--- src/rtl/mds_tap_sched.sv ---
// Per-frame tap scheduler: double-buffered tap table, one entry per word slot,
// drives shift/delay/source controls of the shared bit-serial datapath.
module mds_tap_sched #(
  parameter int N_TAPS  = 8,
  parameter int WORD_W  = 24,
  parameter int SHIFT_W = 5,
  parameter int DELAY_W = 4,
  localparam int AW = $clog2(N_TAPS)
) (
  input  logic               clk,
  input  logic               rst_n,
  input  logic               bclk,
  input  logic               lrclk,
  input  logic               cfg_we,
  input  logic [AW-1:0]      cfg_addr,
  input  logic [SHIFT_W-1:0] cfg_shift,
  input  logic [DELAY_W-1:0] cfg_delay,
  input  logic               cfg_src,
  input  logic               cfg_last,
  input  logic               cfg_commit,
  output logic               commit_pending,
  output logic [SHIFT_W-1:0] shift,
  output logic [DELAY_W-1:0] delay,
  output logic               src_sel,
  output logic [AW-1:0]      tap_idx,
  output logic               tap_active,
  output logic               slot_start,
  output logic               frame_start,
  output logic               overrun,
  input  logic               overrun_clr
);

  localparam int CW = (WORD_W > 1) ? $clog2(WORD_W) : 1;
  localparam int FW = SHIFT_W + DELAY_W + 1;

  typedef enum logic [1:0] {IDLE, RUN, DONE} state_t;

  state_t state, state_n;

  logic          lr_prev;
  logic          fs;
  logic [FW-1:0] shadow_f [N_TAPS];
  logic          shadow_l [N_TAPS];
  logic [FW-1:0] active_f [N_TAPS];
  logic          active_l [N_TAPS];
  logic [FW-1:0] first_e;
  logic [FW-1:0] next_e;
  logic [AW-1:0] idx_inc;
  logic [CW-1:0] bit_cnt, bit_cnt_n;
  logic          in_run;
  logic          word_end;
  logic          slot_end;
  logic          is_last;

  logic [SHIFT_W-1:0] shift_n;
  logic [DELAY_W-1:0] delay_n;
  logic               src_n;
  logic [AW-1:0]      idx_n;
  logic               act_n;
  logic               slot_n;
  logic               frame_n;
  logic               ovr_n;
  logic               pend_n;

  // lrclk only counts when bclk strobes; frame start is its sampled rising edge
  assign fs       = bclk & lrclk & ~lr_prev;
  assign in_run   = (state == RUN);
  assign word_end = (bit_cnt == CW'(WORD_W - 1));
  assign slot_end = bclk & in_run & ~fs & word_end;
  assign is_last  = active_l[tap_idx] | (tap_idx == AW'(N_TAPS - 1));
  assign idx_inc  = tap_idx + 1'b1;
  assign first_e  = commit_pending ? shadow_f[0] : active_f[0];
  assign next_e   = active_f[idx_inc];

  always_ff @(posedge clk or negedge rst_n) begin
    if (!rst_n) state <= IDLE;
    else        state <= state_n;
  end

  always_comb begin
    state_n = state;
    if (fs)
      state_n = RUN;
    else if (slot_end && is_last)
      state_n = DONE;
  end

  always_comb begin
    shift_n   = shift;
    delay_n   = delay;
    src_n     = src_sel;
    idx_n     = tap_idx;
    act_n     = tap_active;
    bit_cnt_n = bit_cnt;
    slot_n    = 1'b0;
    frame_n   = 1'b0;
    if (fs) begin
      {src_n, delay_n, shift_n} = first_e;
      idx_n     = '0;
      bit_cnt_n = '0;
      act_n     = 1'b1;
      slot_n    = 1'b1;
      frame_n   = 1'b1;
    end else if (bclk && in_run) begin
      if (!word_end) begin
        bit_cnt_n = bit_cnt + 1'b1;
      end else if (is_last) begin
        act_n = 1'b0;
      end else begin
        {src_n, delay_n, shift_n} = next_e;
        idx_n     = idx_inc;
        bit_cnt_n = '0;
        slot_n    = 1'b1;
      end
    end
    ovr_n  = (fs & in_run) | (overrun & ~overrun_clr);
    pend_n = cfg_commit | (commit_pending & ~fs);
  end

  always_ff @(posedge clk or negedge rst_n) begin
    if (!rst_n) begin
      lr_prev        <= 1'b0;
      shift          <= '0;
      delay          <= '0;
      src_sel        <= 1'b0;
      tap_idx        <= '0;
      tap_active     <= 1'b0;
      slot_start     <= 1'b0;
      frame_start    <= 1'b0;
      bit_cnt        <= '0;
      overrun        <= 1'b0;
      commit_pending <= 1'b0;
    end else begin
      if (bclk) lr_prev <= lrclk;
      shift          <= shift_n;
      delay          <= delay_n;
      src_sel        <= src_n;
      tap_idx        <= idx_n;
      tap_active     <= act_n;
      slot_start     <= slot_n;
      frame_start    <= frame_n;
      bit_cnt        <= bit_cnt_n;
      overrun        <= ovr_n;
      commit_pending <= pend_n;
    end
  end

  // copy reads pre-write shadow, so a same-cycle cfg_we misses this frame
  always_ff @(posedge clk or negedge rst_n) begin
    if (!rst_n) begin
      for (int i = 0; i < N_TAPS; i++) begin
        shadow_f[i] <= '0;
        shadow_l[i] <= 1'b0;
        active_f[i] <= '0;
        active_l[i] <= (i == 0);
      end
    end else begin
      if (fs && commit_pending) begin
        for (int i = 0; i < N_TAPS; i++) begin
          active_f[i] <= shadow_f[i];
          active_l[i] <= shadow_l[i];
        end
      end
      if (cfg_we) begin
        shadow_f[cfg_addr] <= {cfg_src, cfg_delay, cfg_shift};
        shadow_l[cfg_addr] <= cfg_last;
      end
    end
  end

endmodule

--- config.mk ---
export PLATFORM = asap7
export DESIGN_NAME = mds_tap_sched
export DESIGN_NICKNAME = d
export VERILOG_FILES = /design/src/rtl/mds_tap_sched.sv
export SDC_FILE = /design/constraint.sdc
export NUM_CORES = 1
export LEC_CHECK = 0
export BUFFER_PORTS_ARGS = -buffer_cell BUFx2_ASAP7_75t_R
export CAP_MARGIN = 40
export CORE_MARGIN = 1
export CORE_UTILIZATION = 35
export CORNER = BC
export CTS_BUF_LIST = BUFx8_ASAP7_75t_R
export DETAILED_ROUTE_END_ITERATION = 12
export PLACE_DENSITY = 0.62
export SETUP_SLACK_MARGIN = 10.0
export SLEW_MARGIN = 25
export SYNTH_ARGS = -nofsm -noshare
export SYNTH_HDL_FRONTEND = slang
export SYNTH_SLANG_ARGS = --single-unit
--- constraint.sdc ---
# times in ps, capacitances in fF
create_clock -name clk -period 530 [get_ports clk]
set_input_delay 79.5 -clock clk [delete_from_list [all_inputs] [get_ports clk]]
set_output_delay 79.5 -clock clk [all_outputs]
set_load 3 [all_outputs]
==> results.py, run 1 <==
metrics = {
    "worst_setup_path": {
        "crit_arrival_ps": 291,
        "path_cells": "INVx2, BUFx2",
        "worstSetupPathType": "flop to primary output",
        "required_ps": 451,
        "endpoint_kind": "primary output",
        "ff2ff_path_depth": 4,
        "cp-start-kind": "flop",
        "cp_max_fo": 44,
        "cpPeakStageDelay_ps": 99,
        "crit_slowest_cell": "DFFASRHQNx1",
    },
    "sta": {
        "relSlewSlack_pct": 46.3,
        "fin_worst_skew_ps": 7.86,
        "slew_violations": 0,
        "tightestPinTransition_ps": 172,
        "rsz0062_at_grt": "no",
        "tns_ps": 0,
        "finalWorstSetupSlack_ps": 159,
        "setup_viol": 0,
        "fin_crit_sh_pct": 70.0,
        "fmax_mhz": 2700,
        "hold_viol_final": 0,
        "fin_crit_ps": 371,
    },
    "clocking": {
        "postCtsSetupBuffers": 0,
        "clkTransAtPathRegs_ps": 16,
        "cts-root-buf": "BUFx8",
        "cts_hold_buf": 0,
        "htree_levels": 4,
        "cts_tree": "built",
        "cts.sinks": 199,
        "cts_resized": 0,
        "cts-buffers-inserted": 17,
        "clock_latency_ps": 54,
        "clockBufferDepth": 2,
    },
    "cells_and_area": {
        "final_cell_mix": "DFFASRHQNx1, TIEHIx1, AND3x1, AO21x1, AOI21x1",
        "syn_to_final_growth_pct": 13.7,
        "n_antenna_cell": 0,
        "nNetsFinal": 1078,
        "fillers": 1843,
        "drive_above_1_share_pct": 17.9,
    },
    "yosys": {
        "async_reset_ff_share_pct": 100,
        "synth.distinct_cells": 35,
        "syn_inst": 848,
        "ys_ff_latch": 199,
        "synthTopCellsByArea": "DFFASRHQNx1, AOI21x1, AND3x1, AO21x1, NOR2x1",
        "yosysWarnings": 1,
        "netlist.area_leader.share_pct": 55.4,
        "yosysTopAreaCell": "DFFASRHQNx1",
        "yosysSeqAreaShare_pct": 55.4,
        "syn_area_per_cell_um2": 0.160,
        "syn_area_um2": 136,
        "synthFlopType": "DFFASRHQNx1",
    },
    "power_and_ir_drop": {
        "p_leak_uw": 0.0709,
        "vdd_drop_max_uv": 3160,
        "power-per-cell-area_mw_per_mm2": 10100,
        "total_power_uw": 1570,
    },
    "floorplanning": {
        "die_width_um": 21.7,
        "rows": 72,
        "die_area_um2": 472,
        "core_um2": 382,
        "start_util_pct": 35.6,
        "die_h_um": 21.7,
        "num_io_pins": 39,
    },
    "hold_path": {
        "whs_path_depth": 2,
        "hold_path_class": "primary input to flop",
    },
    "detailed_routing": {
        "dr.pass1.iters": 3,
        "vias": 8859,
        "drtIter0Drc": 202,
        "viasPerCell": 7.30,
        "drc": 0,
        "routed_wl_um": 2870,
        "wl_per_cell_um": 2.37,
        "antenna_left": 0,
    },
    "grt": {
        "grt_pass1_vias": 7754,
        "grt_usage_pct": 7.42,
        "grt_pass1_wl_um": 4450,
        "grt_max_degree": 102,
        "grt.overflow.total": 0,
    },
    "placement": {
        "place_congestion": 0.555,
        "hpwlAfterDp_um": 1830,
        "io_buffers": 38,
        "dp_slack_ps": 183,
    },
    "job": {
        "max_cap_violations": 0,
    },
    "run_status": {
        "status": "finished, final reports clean",
    },
}
==> per-stage QoR <==
step           util (%)  area (um2)  hold WS [ps]  std cells
6_report           40.5         155          35.7       1214
5_1_grt            40.5         155          31.6       1214
4_1_cts            40.3         154          36.8       1211
3_5_place_dp       38.9         149          38.7       1179
3_3_place_gp       38.8         148          38.4       1178
2_1_floorplan         -         145          36.9       1046
==> per-layer routing <==
layer  GRT usage [%]  up-vias  wire, um
M1                 -     3130         -
M2              18.9     5212      1210
M5              1.63        0        50
M7                 0        -         0
M6                 0        0         0
M3              14.0      479      1370
M4              1.97       38       238
==> power breakdown <==
group	total (uW)	internal, uW	switching [uW]
clock	390	166	224
sequential	828	705	123
combinational	349	183	166
==> worst max-delay path, delay by kind of cell, from the launching register on <==
family                 cells  cell delay (ps)
flip-flops                 1               99
buffers and inverters      2              119
==> synthesized netlist by cell type, types with 5 or more instances <==
master,instances
DFFASRHQNx1,199
AND3x1,89
AO21x1,83
AOI21x1,83
NOR2x1,76
BUFx2,56
NAND2x1,56
OA21x2,52
INVx1,44
OA211x2,21
OAI22x1,17
AND2x2,10
OR2x2,10
OAI21x1,8
OR4x1,8
OR3x1,5
==> final timing paths <==
check	from	to	slack, ps
max	commit_pending	commit_pending	159
min	cfg_commit	commit_pending	36
max reg2reg	commit_pending	active_f[17]	178
min reg2reg	active_f[43]	active_f[43]	39
max in group asynchronous	rst_n	active_l[7]	384
min in group asynchronous	rst_n	active_f[44]	40
==> logic make-up after synthesis <==
family	share of synthesized area (%)
flip-flops	55.4
buffers and inverters	4.95
other	0.0321
XOR/XNOR	0.236
AND/OR/NAND/NOR	17.0
AO/OA/AOI/OAI	22.3
==> sequential cells by signal, summed over array words and instances (netlist names) <==
signal and count:
active_f 80, shadow_f 80, active_l 7, shadow_l 7, bit_cnt 5, shift 5
delay 4, tap_idx 3, state 2, commit_pending 1, frame_start 1, lr_prev 1
overrun 1, slot_start 1, src_sel 1
==> area by class of cell <==
cell class              count  area, um2  share of cell area [%]
flip-flops and latches    199       75.4                    48.8
multi-input cells         542       53.9                    34.8
tie cells                 199       8.70                    5.63
repair buffers             52       4.90                    3.17
well taps                 144       4.20                    2.71
clock buffers              17       2.97                    1.92
clock inverters            15       2.48                    1.60
inverters                  46       2.10                    1.36
Power figures use the tool's default switching activity.
==> inputs of run 2 (changes only) <==
--- a/config.mk
+++ b/config.mk
@@ -12,7 +12,7 @@
 export CORNER = BC
 export CTS_BUF_LIST = BUFx8_ASAP7_75t_R
 export DETAILED_ROUTE_END_ITERATION = 12
-export PLACE_DENSITY = 0.62
+export PLACE_DENSITY = 0.64
 export SETUP_SLACK_MARGIN = 10.0
 export SLEW_MARGIN = 25
 export SYNTH_ARGS = -nofsm -noshare
==> constraint.sdc (replaced) <==
# times in ps, capacitances in fF
create_clock -name clk -period 305 [get_ports clk]
set_input_delay 45.75 -clock clk [delete_from_list [all_inputs] [get_ports clk]]
set_output_delay 45.75 -clock clk [all_outputs]
set_load 3 [all_outputs]
==> results.py, run 2 (same netlist as run 1, synthesis figures left out) <==
metrics = {
    "grt": {
        "grt_pass1_wl_um": 4510,
        "grt_max_degree": 60,
        "grt_usage_pct": 7.53,
        "grt_pass1_vias": 7665,
        "grt.overflow.total": 0,
    },
    "cells_and_area": {
        "final_cell_mix": "DFFASRHQNx1, TIEHIx1, AND3x1, AO21x1, AOI21x1",
        "finalNonFillerCells": 1233,
        "n_antenna_cell": 0,
        "top_regs": "active_f (80), shadow_f (80)",
        "fillers": 1815,
        "drive_above_1_share_pct": 19.3,
        "nNetsFinal": 1097,
        "syn_to_final_growth_pct": 14.8,
    },
    "worst_setup_path": {
        "path_buf_inv": 2,
        "rr_endpoint": "shift[0]",
        "worstSetupPathType": "flop to primary output",
        "r2r-start": "tap_idx[0]",
        "crit_slowest_cell": "DFFASRHQNx1",
        "cp-start-kind": "flop",
        "required_ps": 259,
        "critPathLaunch": "tap_idx[2]",
        "crit_arrival_ps": 218,
        "path_cells": "INVx1, BUFx2",
        "critPathTopFamily": "buffers and inverters",
        "cpPeakStageDelay_ps": 81,
        "cp_max_fo": 12,
        "endpoint_kind": "primary output",
        "r2r_slack_ps": 49,
        "ff2ff_path_depth": 7,
    },
    "sta": {
        "rsz0062_at_grt": "no",
        "tightestPinTransition_ps": 177,
        "fin_crit_ps": 264,
        "slew_violations": 0,
        "finalWorstSetupSlack_ps": 40.9,
        "tns_ps": 0,
        "relSlewSlack_pct": 44.6,
        "fmax_mhz": 3790,
        "setup_viol": 0,
        "hold_viol_final": 0,
        "fin_worst_skew_ps": 7.56,
        "fin_crit_sh_pct": 86.6,
    },
    "power_and_ir_drop": {
        "power-per-cell-area_mw_per_mm2": 17700,
        "vdd_drop_max_uv": 4900,
        "p_leak_uw": 0.0721,
        "total_power_uw": 2760,
    },
    "clocking": {
        "clockBufferDepth": 2,
        "clkTransAtPathRegs_ps": 16,
        "cts_tree": "built",
        "htree_levels": 4,
        "cts-buffers-inserted": 17,
        "cts.sinks": 199,
        "postCtsSetupBuffers": 0,
        "cts-root-buf": "BUFx8",
        "cts_hold_buf": 0,
        "clock_latency_ps": 55,
        "cts_resized": 0,
    },
    "detailed_routing": {
        "viasPerCell": 7.18,
        "routed_wl_um": 2930,
        "antenna_left": 0,
        "wl_per_cell_um": 2.38,
        "drc": 0,
        "dr.pass1.iters": 4,
        "drtIter0Drc": 271,
        "vias": 8853,
    },
    "job": {
        "max_cap_violations": 0,
    },
    "hold_path": {
        "hold_path_class": "primary input to flop",
        "min_from": "cfg_commit",
        "whs_path_depth": 2,
        "holdPathEnd": "commit_pending",
    },
    "floorplanning": {
        "start_util_pct": 35.6,
        "rows": 72,
        "core_um2": 382,
        "die_h_um": 21.7,
        "die_area_um2": 472,
        "num_io_pins": 39,
        "die_width_um": 21.7,
    },
    "placement": {
        "place_congestion": 0.556,
        "hpwlAfterDp_um": 1980,
        "io_buffers": 38,
        "post-place-cells": 1201,
        "dp_slack_ps": 54.8,
    },
    "run_status": {
        "status": "finished, final reports clean",
    },
}
[run 2: changes by cell type in the layout (fill, tap and decap cells not counted), sizes merged]
cell     change
BUF         +19
INV          -2
CKINVDC      +2
[run 2: layout make-up]
type / instances / area, um2 / share of cell area, %
clock inverters: 15 / 3.00 / 1.92
well taps: 144 / 4.20 / 2.69
clock buffers: 17 / 2.97 / 1.90
inverters: 46 / 2.10 / 1.34
flip-flops and latches: 199 / 75.4 / 48.3
repair buffers: 71 / 5.92 / 3.79
multi-input cells: 542 / 53.9 / 34.5
tie cells: 199 / 8.70 / 5.57
[run 2: how the worst max path moves through the flow]
| stage | endpoint | slack (ps) | cells after the start |
|---|---|---|---|
| floorplan | src_sel | 97 | 7 |
| global placement | shift[0] | 60 | 7 |
| global route | tap_idx[2] | 36 | 2 |
| CTS | tap_idx[2] | 40 | 2 |
| detailed placement | shift[0] | 55 | 7 |
| finish | tap_idx[2] | 41 | 2 |
[run 2: through the flow]
stage	hold WS [ps]	utilization (%)	instance area, um2
2_1_floorplan	20.0	-	145
3_3_place_gp	38.6	39.3	150
3_5_place_dp	39.2	39.3	150
4_1_cts	2.81	40.9	156
5_1_grt	2.76	40.9	156
6_report	4.63	40.9	156
[run 2: where the power goes]
part           switching [uW]  leakage [uW]  internal (uW)  total (uW)
Sequential                223        0.0239           1220        1450
Combinational             297        0.0443            319         616
Clock                     403       0.00389            294         697
Total                     922        0.0721           1840        2760
[run 2: routing by layer]
metal / vias up / track usage [%] / wire length [um]
M1: 3168 / - / -
M2: 5163 / 18.9 / 1180
M3: 480 / 14.7 / 1450
M4: 42 / 1.61 / 245
M5: 0 / 1.68 / 49
M6: 0 / 0 / 0
M7: - / 0 / 0
